==> config.mk <==
export PLATFORM = asap7
export DESIGN_NAME = mcs4_bus_arbiter
export DESIGN_NICKNAME = d
export VERILOG_FILES = /design/src/rtl/mcs4_bus_arbiter.sv
export SDC_FILE = /design/constraint.sdc
export NUM_CORES = 1
export LEC_CHECK = 0
export ABC_CLOCK_PERIOD_IN_PS = 360
export BUFFER_PORTS_ARGS = -buffer_cell BUFx2_ASAP7_75t_R
export CORE_MARGIN = 1
export CORE_UTILIZATION = 36
export CORNER = WC
export DETAILED_ROUTE_END_ITERATION = 10
export GPL_TIMING_DRIVEN = 0
export PLACE_DENSITY = 0.62
export SETUP_SLACK_MARGIN = 5.0
export SKIP_LAST_GASP = 1
export SYNTH_ARGS = -nofsm -noshare
export SYNTH_HDL_FRONTEND = slang
export SYNTH_SLANG_ARGS = --single-unit
==> constraint.sdc <==
# times in ps, capacitances in fF
create_clock -name sysclk -period 360 [get_ports sysclk]
set_clock_uncertainty 5 [all_clocks]
set_input_delay 72 -clock sysclk [delete_from_list [all_inputs] [get_ports sysclk]]
set_output_delay 72 -clock sysclk [all_outputs]
set_load 2 [all_outputs]
==> src/rtl/mcs4_bus_arbiter.sv <==
`default_nettype none
// +--------------------------------------------------------------------------+
// | mcs4_bus_arbiter: MCS-4 phase tracker and fixed-priority data-bus arbiter |
// | Optional feature macro MCS4_BUS_ERR_EN adds conflict error counters. Rev 1.0 |
// +--------------------------------------------------------------------------+
module mcs4_bus_arbiter #(
  parameter int unsigned        N_REQ      = 4,
  parameter logic [8*N_REQ-1:0] PHASE_MASK = {N_REQ{8'hFF}},
  parameter int unsigned        RESYNC     = 1
) (
  input  logic                 sysclk,
  input  logic                 poc_pad,
  input  logic                 clk2_pad,
  input  logic                 sync_pad,
  input  logic [N_REQ-1:0]     req,
  input  logic [4*N_REQ-1:0]   req_data,
`ifdef MCS4_BUS_ERR_EN
  input  logic                 err_clear,
  output logic                 err_sticky,
  output logic [7:0]           err_count,
`endif
  output logic [N_REQ-1:0]     grant,
  output logic [3:0]           data_out,
  output logic                 data_dir,
  output logic [2:0]           phase,
  output logic                 phase_valid,
  output logic                 conflict
);

  localparam logic [2:0] PH_A1 = 3'd0;
  localparam logic [2:0] PH_X3 = 3'd7;

  logic clk2_s0_d, clk2_s0_q;
  logic sync_s0_d, sync_s0_q;
  logic clk2_prev_d, clk2_prev_q;
  logic clk2_smp, sync_smp;
  logic clk2_rise;

  always_comb begin
    clk2_s0_d   = clk2_pad;
    sync_s0_d   = sync_pad;
    clk2_prev_d = clk2_smp;
  end

  // Pad samplers carry no state worth resetting; they flush within a few cycles.
  always_ff @(posedge sysclk) begin
    clk2_s0_q   <= clk2_s0_d;
    sync_s0_q   <= sync_s0_d;
    clk2_prev_q <= clk2_prev_d;
  end

  generate
    if (RESYNC != 0) begin : g_resync
      logic clk2_s1_q, sync_s1_q;
      always_ff @(posedge sysclk) begin
        clk2_s1_q <= clk2_s0_q;
        sync_s1_q <= sync_s0_q;
      end
      assign clk2_smp = clk2_s1_q;
      assign sync_smp = sync_s1_q;
    end else begin : g_direct
      assign clk2_smp = clk2_s0_q;
      assign sync_smp = sync_s0_q;
    end
  endgenerate

  assign clk2_rise = clk2_smp & ~clk2_prev_q;

  logic [2:0] phase_d, phase_q;
  logic       phase_valid_d, phase_valid_q;

  always_comb begin
    phase_d       = phase_q;
    phase_valid_d = phase_valid_q;
    if (clk2_rise) begin
      if (sync_smp) begin
        phase_d       = PH_A1;
        phase_valid_d = 1'b1;
      end else begin
        phase_d = phase_q + 3'd1;
      end
    end
  end

  always_ff @(posedge sysclk) begin
    if (poc_pad) begin
      phase_q       <= PH_X3;
      phase_valid_q <= 1'b0;
    end else begin
      phase_q       <= phase_d;
      phase_valid_q <= phase_valid_d;
    end
  end

  logic [N_REQ-1:0] eligible;
  logic [3:0]       nib [N_REQ];

  generate
    for (genvar gi = 0; gi < N_REQ; gi++) begin : g_elig
      localparam logic [7:0] SLICE = PHASE_MASK[8*gi +: 8];
      assign eligible[gi] = req[gi] & SLICE[phase_q] & phase_valid_q;
      assign nib[gi]      = req_data[4*gi +: 4];
    end
  endgenerate

  logic [N_REQ-1:0] grant_d, grant_q;
  logic [3:0]       data_out_d, data_out_q;
  logic             data_dir_d, data_dir_q;
  logic             conflict_d, conflict_q;
  logic [3:0]       elig_cnt;

  // Scan from the top down so the lowest eligible index is the last writer.
  always_comb begin
    grant_d    = '0;
    data_out_d = '0;
    elig_cnt   = '0;
    for (int i = int'(N_REQ) - 1; i >= 0; i--) begin
      if (eligible[i]) begin
        grant_d    = '0;
        grant_d[i] = 1'b1;
        data_out_d = nib[i];
      end
      elig_cnt = elig_cnt + {3'd0, eligible[i]};
    end
    data_dir_d = |grant_d;
    conflict_d = (elig_cnt > 4'd1);
  end

  always_ff @(posedge sysclk) begin
    if (poc_pad) begin
      grant_q    <= '0;
      data_out_q <= '0;
      data_dir_q <= 1'b0;
      conflict_q <= 1'b0;
    end else begin
      grant_q    <= grant_d;
      data_out_q <= data_out_d;
      data_dir_q <= data_dir_d;
      conflict_q <= conflict_d;
    end
  end

  assign grant       = grant_q;
  assign data_out    = data_out_q;
  assign data_dir    = data_dir_q;
  assign phase       = phase_q;
  assign phase_valid = phase_valid_q;
  assign conflict    = conflict_q;

`ifdef MCS4_BUS_ERR_EN
  logic [7:0] err_count_d, err_count_q;
  logic       err_sticky_d, err_sticky_q;

  // A clear coinciding with a conflict restarts the count at that conflict.
  always_comb begin
    err_count_d  = err_count_q;
    err_sticky_d = err_sticky_q;
    if (err_clear) begin
      err_count_d  = {7'd0, conflict_d};
      err_sticky_d = conflict_d;
    end else if (conflict_d) begin
      err_sticky_d = 1'b1;
      if (err_count_q != 8'hFF) begin
        err_count_d = err_count_q + 8'd1;
      end
    end
  end

  always_ff @(posedge sysclk) begin
    if (poc_pad) begin
      err_count_q  <= '0;
      err_sticky_q <= 1'b0;
    end else begin
      err_count_q  <= err_count_d;
      err_sticky_q <= err_sticky_d;
    end
  end

  assign err_count  = err_count_q;
  assign err_sticky = err_sticky_q;
`endif

endmodule
`default_nettype wire

==> results of run 1 <==
## worst paths after layout
kind / slack (ps) / to / startpoint / cells past startpoint
hold reg to reg: 58 / clk2_prev_d / clk2_s0_q / 1
hold / removal: 19 / phase_valid / poc_pad / 2
setup reg to reg: 91 / data_out[2] / phase_valid / 5
setup / recovery: 45 / phase[1] / phase[1] / 2
## area by class of cell
type                       instances  area (µm²)  area share
sequential                        19        5.54       0.357
multi-input combinational         40        4.24       0.274
timing repair buffer              38        2.77       0.179
tap                               40        1.17      0.0753
inverter                          20        1.01      0.0649
buffer                             5       0.481      0.0310
clock buffer                       4       0.292      0.0188
## worst register-to-register path: cells and delay by family (launching register included)
family                 cells  stage delay (ps)
AOI/OAI and AO/OA          2               65
buffers and inverters      1               25
DFF                        1               99
and+or+nand+nor            2               62
## logic make-up (layout without fill, tap and decap cells)
kind of cell / Yosys count / in the layout / synth area share
adders and majority gates: 1 / 1 / 0.0116
and+or+nand+nor: 24 / 24 / 0.204
buffers and inverters: 25 / 67 / 0.132
DFF: 19 / 19 / 0.492
AOI/OAI and AO/OA: 15 / 15 / 0.160
## repair_timing
action,4_1_cts,5_1_grt
hold buffers,2,0
hold endpoints to repair,2,0
endpoints found under the setup margin,0,0
## metal layers
layer	vias to the layer above	track usage	routed length, µm
M7	-	0	0
M6	0	0	0
M5	0	0.0160	13
M4	21	0.0306	23
M3	54	0.0847	85
M2	417	0.0868	71
M1	363	-	-
## flip-flops by register name, summed over array words and instances (netlist names)
register and cells:
clk2_prev_d 1, clk2_prev_q 1, clk2_s0_q 1, conflict 1, data_dir 1, data_out 4, g_resync.sync_s1_q 1, grant 4
phase 3, phase_valid 1, sync_s0_q 1
## power by group
part	switching, W	internal [W]	total, W
Sequential	0.00000122	0.0000505	0.0000518
Combinational	0.00000612	0.00000829	0.0000145
Clock	0.0000139	0.00000881	0.0000227
Total	0.0000212	0.0000676	0.0000890
## Yosys cell counts
cell / count / area, µm²
AND2x2: 4 / 0.350
AND2x4: 1 / 0.146
AND3x1: 2 / 0.175
AND4x1: 3 / 0.306
AND4x2: 1 / 0.117
AND5x1: 2 / 0.233
AO21x1: 2 / 0.175
AO221x1: 3 / 0.437
AO221x2: 2 / 0.321
AO32x1: 2 / 0.233
BUFx2: 1 / 0.0729
BUFx3: 3 / 0.262
BUFx6f: 1 / 0.146
DFFHQNx1: 19 / 5.54
INVx1: 15 / 0.656
INVx2: 2 / 0.117
INVx3: 2 / 0.146
INVx4: 1 / 0.0875
MAJx2: 1 / 0.131
NAND2x1: 1 / 0.0875
NOR2x1: 2 / 0.175
OA211x2: 2 / 0.233
OA21x2: 4 / 0.408
OR2x2: 3 / 0.262
OR3x1: 4 / 0.350
OR3x2: 1 / 0.102
## stage by stage
stage,setup slack (ps),instances
2_1_floorplan,97.8,84
4_1_cts,44.9,166
3_3_place_gp,70.6,160
5_1_grt,34.0,166
3_5_place_dp,68.7,160
6_report,44.6,166
==> metrics.md, run 1 <==
| Metric | Value |
|---|---|
| Pre-Repair DR Iteration Count | 2 |
| Worst-margin pin slew | 64.6 ps |
| Nature of the critical path startpoint | flop |
| Post-route cell area | 15.5 µm² |
| Die area | 57.7 µm² |
| Worst vdd ir | 0.00316 V |
| Final slew viol count | 0 |
| Largest net degree at the start of global routing | 11 |
| Syn nets | 108 |
| Slew margin rel. | 0.798 |
| Core Region | 30.0 µm² |
| Post-Synthesis Cells | 84 |
| Share of cells above drive strength 1 | 0.563 |
| CTS clk-pin slew, worst paths | 49 ps |
| DP HPWL | 168 µm |
| Outcome | finished clean |
| Num rows | 20 |
| Min-Delay Path Class | primary input to flop |
| PD cells | 5750 nW/µm² |
| Post-Syn Area | 11.3 µm² |
| Hold_ws | 19.3 ps |
| Crit share post-route | 0.876 |
| Clk buf depth | 2 |
| Crit path cell chain | INVx1 -> BUFx2 |
| DR vias | 855 |
| Most common cell after layout, fill and taps aside | BUFx2 |
| Arr. time, crit path | 238 ps |
| Setup TNS | 0 ps |
| Fin crit period | 315 ps |
| Slowest-stage cell, CP | DFFHQNx1 |
| Avg Cell Area, Syn | 0.134 µm² |
| Buf/Inv on CP | 2 |
| CP required | 283 ps |
| H-tree Lvls | 1 |
| Total Power | 0.0000890 W |
| ANT cells | 0 |
| Peak Freq | 3170 MHz |
| Max FO, Critical Path | 4 |
| Element type at the critical path end | primary output |
| DRC violations left | 0 |
| CTS tree | done |
| Clock sinks | 19 |
| WL/cell | 1.17 µm |
| Cell Area, Placed | 15.1 µm² |
| WL final | 195 µm |
| Final setup violation count | 0 |
| Clock Latency Late Sink | 66 ps |
| Flops & latches, synth | 19 |
| Layout Utilization | 0.516 |
| Crit Path Class | flop to primary output |
| Distinct cells, synth | 26 |
| Crit-path leading delay family | flip-flops |
| Post-DRT Antenna Nets | 0 |
| Root buf cell | BUFx2 |
| RSZ-0062 raised after global routing | no |
| FILL cells | 182 |
| Io pins | 38 |
| Overflow after GRT | 0 |
| Number of port buffers | 36 |
| Yosys warns | 1 |
| First-pass GRT wire length | 343 µm |
| Gpl congestion | 0.480 |
| Initial Utilization | 0.375 |
| Starting DRT DRC Count | 30 |
| DIE HEIGHT | 7.60 µm |
| Die Width | 7.60 µm |
| Area growth from synthesis to layout | 37.5% |
| # resized after CTS | 0 |
| Hold Fails Final Rpt | 0 |
| GRT Overall Usage | 0.0442 |
| Vias per inst | 5.15 |
| Final net count | 151 |
| CTS Buf Count | 3 |
| Slowest Stage Delay on Critical Path | 98 ps |
| Most frequent cells in the layout | BUFx2, DFFHQNx1, INVx1 |
| Max Cap Viol | 0 |
| Vias in the first global route | 891 |
| P_leak | 191 nW |
| Sequential fraction of the synthesis area | 0.492 |
| Setup Fix Bufs, Post-CTS | 0 |
Note: power is estimated with default switching activity, not from simulation.
==> run 2: changes to the inputs <==
- ABC_CLOCK_PERIOD_IN_PS: 360 -> 301
- clock period: 360 -> 301 ps (I/O delays scaled with it)
==> run 2 against run 1 <==
  * Sequential power is 19% higher
  * Worst hold slack worse by 9.7 ps
  * Sequential cell count unchanged
  * Total power is 20% higher
  * Critical path depth did not move
  * Setup slack lost 32 ps
  * Cell area increased by 1.1%
  * Die area unchanged
  * Core utilization up 0.58 points
  * Critical path type unchanged
  * Highest routed layer unchanged
==> metrics.md, run 2 (same netlist as run 1, synthesis figures left out) <==
| Metric | Value |
|---|---|
| Hold path startpoint | poc_pad |
| ANT cells | 0 |
| CP required | 236 ps |
| Hold_ws | 9.57 ps |
| Post-DRT Antenna Nets | 0 |
| RSZ-0062 raised after global routing | yes |
| Core Region | 30.0 µm² |
| WL/cell | 1.17 µm |
| Hold Crit Depth | 2 |
| Gpl congestion | 0.480 |
| Hold Fails Final Rpt | 0 |
| Element type at the critical path end | primary output |
| Most common cell after layout, fill and taps aside | BUFx2 |
| Area growth from synthesis to layout | 39.1% |
| Final slew viol count | 0 |
| Crit-path leading delay family | flip-flops |
| Fin crit period | 288 ps |
| Outcome | finished clean |
| P_leak | 196 nW |
| Slowest-stage cell, CP | DFFHQNx1 |
| Setup TNS | 0 ps |
| Die Width | 7.60 µm |
| CTS Buf Count | 3 |
| Root buf cell | BUFx2 |
| Max FO, Critical Path | 4 |
| CTS clk-pin slew, worst paths | 48 ps |
| M2 Track Usage GR | 0.0887 |
| DRC violations left | 0 |
| Initial Utilization | 0.375 |
| Num rows | 20 |
| DP HPWL | 168 µm |
| Buf/Inv on CP | 2 |
| DIE HEIGHT | 7.60 µm |
| Worst vdd ir | 0.00380 V |
| Vias per inst | 5.17 |
| RR Startpoint | phase[0] |
| First-pass GRT wire length | 348 µm |
| Io pins | 38 |
| Crit path cell chain | INVx2 -> BUFx2 |
| Final setup violation count | 0 |
| PD cells | 6830 nW/µm² |
| Clock Latency Late Sink | 65 ps |
| Slowest Stage Delay on Critical Path | 97 ps |
| Layout Utilization | 0.522 |
| R2r endpoint | phase[2] |
| Clk buf depth | 2 |
| GRT Overall Usage | 0.0449 |
| H-tree Lvls | 1 |
| Final net count | 153 |
| M3 usage | 0.0863 |
| Largest net degree at the start of global routing | 11 |
| Most frequent cells in the layout | BUFx2, DFFHQNx1, INVx1 |
| Max Cap Viol | 0 |
| Worst-margin pin slew | 63.3 ps |
| DR vias | 868 |
| Overflow after GRT | 0 |
| Number of port buffers | 36 |
| CTS tree | done |
| Starting DRT DRC Count | 22 |
| Die area | 57.7 µm² |
| Crit share post-route | 0.957 |
| FF-to-FF path depth | 4 |
| Min-Delay Path Class | primary input to flop |
| Pre-Repair DR Iteration Count | 2 |
| Crit path depth | 2 |
| Peak Freq | 3470 MHz |
| Arr. time, crit path | 223 ps |
| Slew margin rel. | 0.802 |
| Share of cells above drive strength 1 | 0.578 |
| M4 Track Usage GR | 0.0306 |
| Reg2Reg Setup Slack | 26 ps |
| Global route hottest layer | M2 |
| Nature of the critical path startpoint | flop |
| Crit Path Class | flop to primary output |
| Sink of the worst hold path | phase_valid |
| Vias in the first global route | 905 |
| Clock sinks | 19 |
| WL final | 196 µm |
-- run 2: cell types whose count changed in the layout (fill, tap and decap cells not counted) --
cell,previous run,this run
BUFx3,3,4
INVx2,2,3
BUFx2,43,44
INVx1,15,14
-- run 2: how the worst max path moves through the flow --
stage / start / end / slack, ps
2_1_floorplan: phase_valid / data_out[2] / 40
3_3_place_gp: req[2] / data_out[2] / 23
3_5_place_dp: req[2] / data_out[2] / 21
4_1_cts: phase[1] / phase[1] / 7
5_1_grt: phase[1] / phase[1] / 4
6_report: phase[1] / phase[1] / 13
-- run 2: what timing repair did --
item | 4_1_cts | 5_1_grt
gates cloned | 0 | 0
endpoints found under the setup margin | 2 | 1
hold buffers | 2 | 0
setup buffers | 2 | 1
endpoints found under the hold margin | 2 | 0
gates resized for setup | 0 | 2
pin swaps | 0 | 0
-- run 2: cell type report --
| cell class | count | area [µm²] |
|---|---|---|
| Inverter | 20 | 1.02 |
| Clock buffer | 4 | 0.292 |
| Buffer | 5 | 0.481 |
| Sequential cell | 19 | 5.54 |
| Multi-Input combinational cell | 40 | 4.24 |
| Tap cell | 40 | 1.17 |
| Fill cell | 183 | 14.4 |
| Timing Repair Buffer | 40 | 2.93 |
-- run 2: routing by layer --
layer,vias to the layer above,routed length [µm]
M7,-,0
M5,0,13
M4,21,25
M1,367,-
M6,0,0
M2,427,71
M3,53,86
-- run 2: where the power goes --
part / switching [W] / internal (W) / leakage, nW
Sequential: 0.00000135 / 0.0000604 / 53.9
Combinational: 0.00000766 / 0.0000104 / 138
Clock: 0.0000165 / 0.0000105 / 3.77
Total: 0.0000255 / 0.0000813 / 196
-- run 2: metrics by stage --
| stage | setup WS, ps | total power [W] | instance area [µm²] | std cells |
|---|---|---|---|---|
| 2_1_floorplan | 39.8 | 0.0000743 | 11.3 | 84 |
| 3_3_place_gp | 23.4 | 0.0000813 | 15.1 | 160 |
| 3_5_place_dp | 21.5 | 0.0000815 | 15.1 | 160 |
| 4_1_cts | 6.59 | 0.000108 | 15.6 | 168 |
| 5_1_grt | 3.88 | 0.000110 | 15.7 | 168 |
| 6_report | 13.1 | 0.000107 | 15.7 | 168 |
==> run 3: changes to the inputs <==
- PLACE_DENSITY: 0.62 -> 0.74
==> run 3 against run 2 <==
  * Critical path depth stayed put
  * Worst hold slack got worse by 1.4 ps
  * Core utilization increased by 0.49 points
  * Combinational power is essentially flat
  * Critical path type unchanged
  * Critical endpoint unchanged
==> metrics.md, run 3 (same netlist as run 1, synthesis figures left out) <==
| Metric | Value |
|---|---|
| Outcome | finished clean |
| Reg2Reg Setup Slack | 27 ps |
| Slew margin rel. | 0.811 |
| Nature of the critical path startpoint | flop |
| Clk buf depth | 2 |
| DR vias | 848 |
| Hold Crit Depth | 2 |
| Cell Area, Placed | 15.1 µm² |
| RSZ-0062 raised after global routing | yes |
| M3 wire length | 95 µm |
| Final slew viol count | 0 |
| R2r endpoint | phase[2] |
| Total Power | 0.000116 W |
| Slowest Stage Delay on Critical Path | 97 ps |
| Most common cell after layout, fill and taps aside | BUFx2 |
| Most frequent cells in the layout | BUFx2, DFFHQNx1, INVx1 |
| RR Startpoint | phase[0] |
| WL/cell | 1.23 µm |
| Worst vdd ir | 0.00437 V |
| GRT Overall Usage | 0.0467 |
| Crit path launch | phase[1] |
| Num rows | 20 |
| CTS clk-pin slew, worst paths | 51 ps |
| Layout Utilization | 0.527 |
| Starting DRT DRC Count | 6 |
| FF-to-FF path depth | 4 |
| DIE HEIGHT | 7.60 µm |
| FILL cells | 171 |
| Hold path startpoint | clk2_pad |
| Max FO, Critical Path | 4 |
| Final net count | 153 |
| Clock Latency Late Sink | 67 ps |
| Pre-Repair DR Iteration Count | 2 |
| Arr. time, crit path | 225 ps |
| Vias in the first global route | 867 |
| PD cells | 7340 nW/µm² |
| CTS tree | done |
| Final setup violation count | 0 |
| Core Region | 30.0 µm² |
| Element type at the critical path end | primary output |
| Min-Delay Path Class | primary input to flop |
| M2 WL | 76 µm |
| Hold Fails Final Rpt | 0 |
| Clock sinks | 19 |
| CP required | 236 ps |
| Post-DRT Antenna Nets | 0 |
| Die Width | 7.60 µm |
| Slowest-stage cell, CP | DFFHQNx1 |
| DP HPWL | 179 µm |
| Share of cells above drive strength 1 | 0.578 |
| Initial Utilization | 0.375 |
| Io pins | 38 |
| H-tree Lvls | 1 |
| Max Cap Viol | 0 |
| Largest net degree at the start of global routing | 12 |
| Gpl congestion | 0.489 |
| Overflow after GRT | 0 |
| Setup TNS | 0 ps |
| WL final | 207 µm |
| Worst-margin pin slew | 60.5 ps |
| Vias per inst | 5.05 |
| First-pass GRT wire length | 350 µm |
| DRC violations left | 0 |
| CTS Buf Count | 3 |
| Number of port buffers | 36 |
| Crit share post-route | 0.966 |
| Area growth from synthesis to layout | 40.4% |
| Crit Path Class | flop to primary output |
| Sink of the worst hold path | clk2_s0_q |
| P_leak | 199 nW |
| Fin crit period | 291 ps |
| Peak Freq | 3440 MHz |
| Crit path cell chain | INVx2 -> BUFx2 |
| M4 routed WL | 27 µm |
| Post-route cell area | 15.8 µm² |
| Die area | 57.7 µm² |
| ANT cells | 0 |
| Root buf cell | BUFx2 |
## run 3: cell count changes in the layout (fill, tap and decap cells not counted)
cell	delta
BUFx3	+1
BUFx2	-2
BUFx10	+1
## run 3: power by group
| part | internal (W) | switching, W | leakage (nW) |
|---|---|---|---|
| clock | 0.0000189 | 0.0000172 | 7.07 |
| combinational | 0.0000104 | 0.00000769 | 138 |
| sequential | 0.0000604 | 0.00000136 | 53.9 |
## run 3: worst max path at each step
stage / to / slack (ps) / depth (start not counted)
floorplan: data_out[2] / 40 / 5
global route: phase[1] / 2 / 2
detailed placement: data_out[2] / 24 / 6
CTS: phase[1] / 4 / 2
global placement: data_out[2] / 25 / 6
finish: phase[1] / 10 / 2
## run 3: what timing repair did
item,in CTS,in global routing
hold buffers,2,0
setup buffers,2,1
resized for setup,0,3
setup endpoints to repair,2,2
hold endpoints to repair,2,0
## run 3: metrics by stage
step / hold slack, ps / instances / setup WS [ps]
after floorplan: 39.2 / 84 / 39.8
after global placement: 57.9 / 160 / 24.8
after detailed placement: 58.8 / 160 / 23.7
after CTS: 6.19 / 168 / 4.30
after global routing: 4.13 / 168 / 2.30
final: 8.21 / 168 / 10.3
## run 3: routing by layer
metal  share of wire  up-vias  GRT usage
M7                 0        -          0
M6                 0        0          0
M5             0.039        0     0.0233
M4              0.13       13     0.0314
M3              0.46       56     0.0907
M2              0.37      412     0.0857
M1                 -      367          -
## run 3: worst max-delay path: cells and delay by family, from the launching register on
family                 cells  cell delay [ps]
DFF                        1               97
buffers and inverters      2               61
## run 3: area by class of cell
type                       count  area (µm²)  share of cell area
timing repair buffer          40        2.95               0.186
buffer                         5       0.481              0.0304
clock buffer                   4       0.423              0.0267
multi-input combinational     40        4.24               0.268
tap                           40        1.17              0.0737
sequential                    19        5.54               0.350
inverter                      20        1.02              0.0645
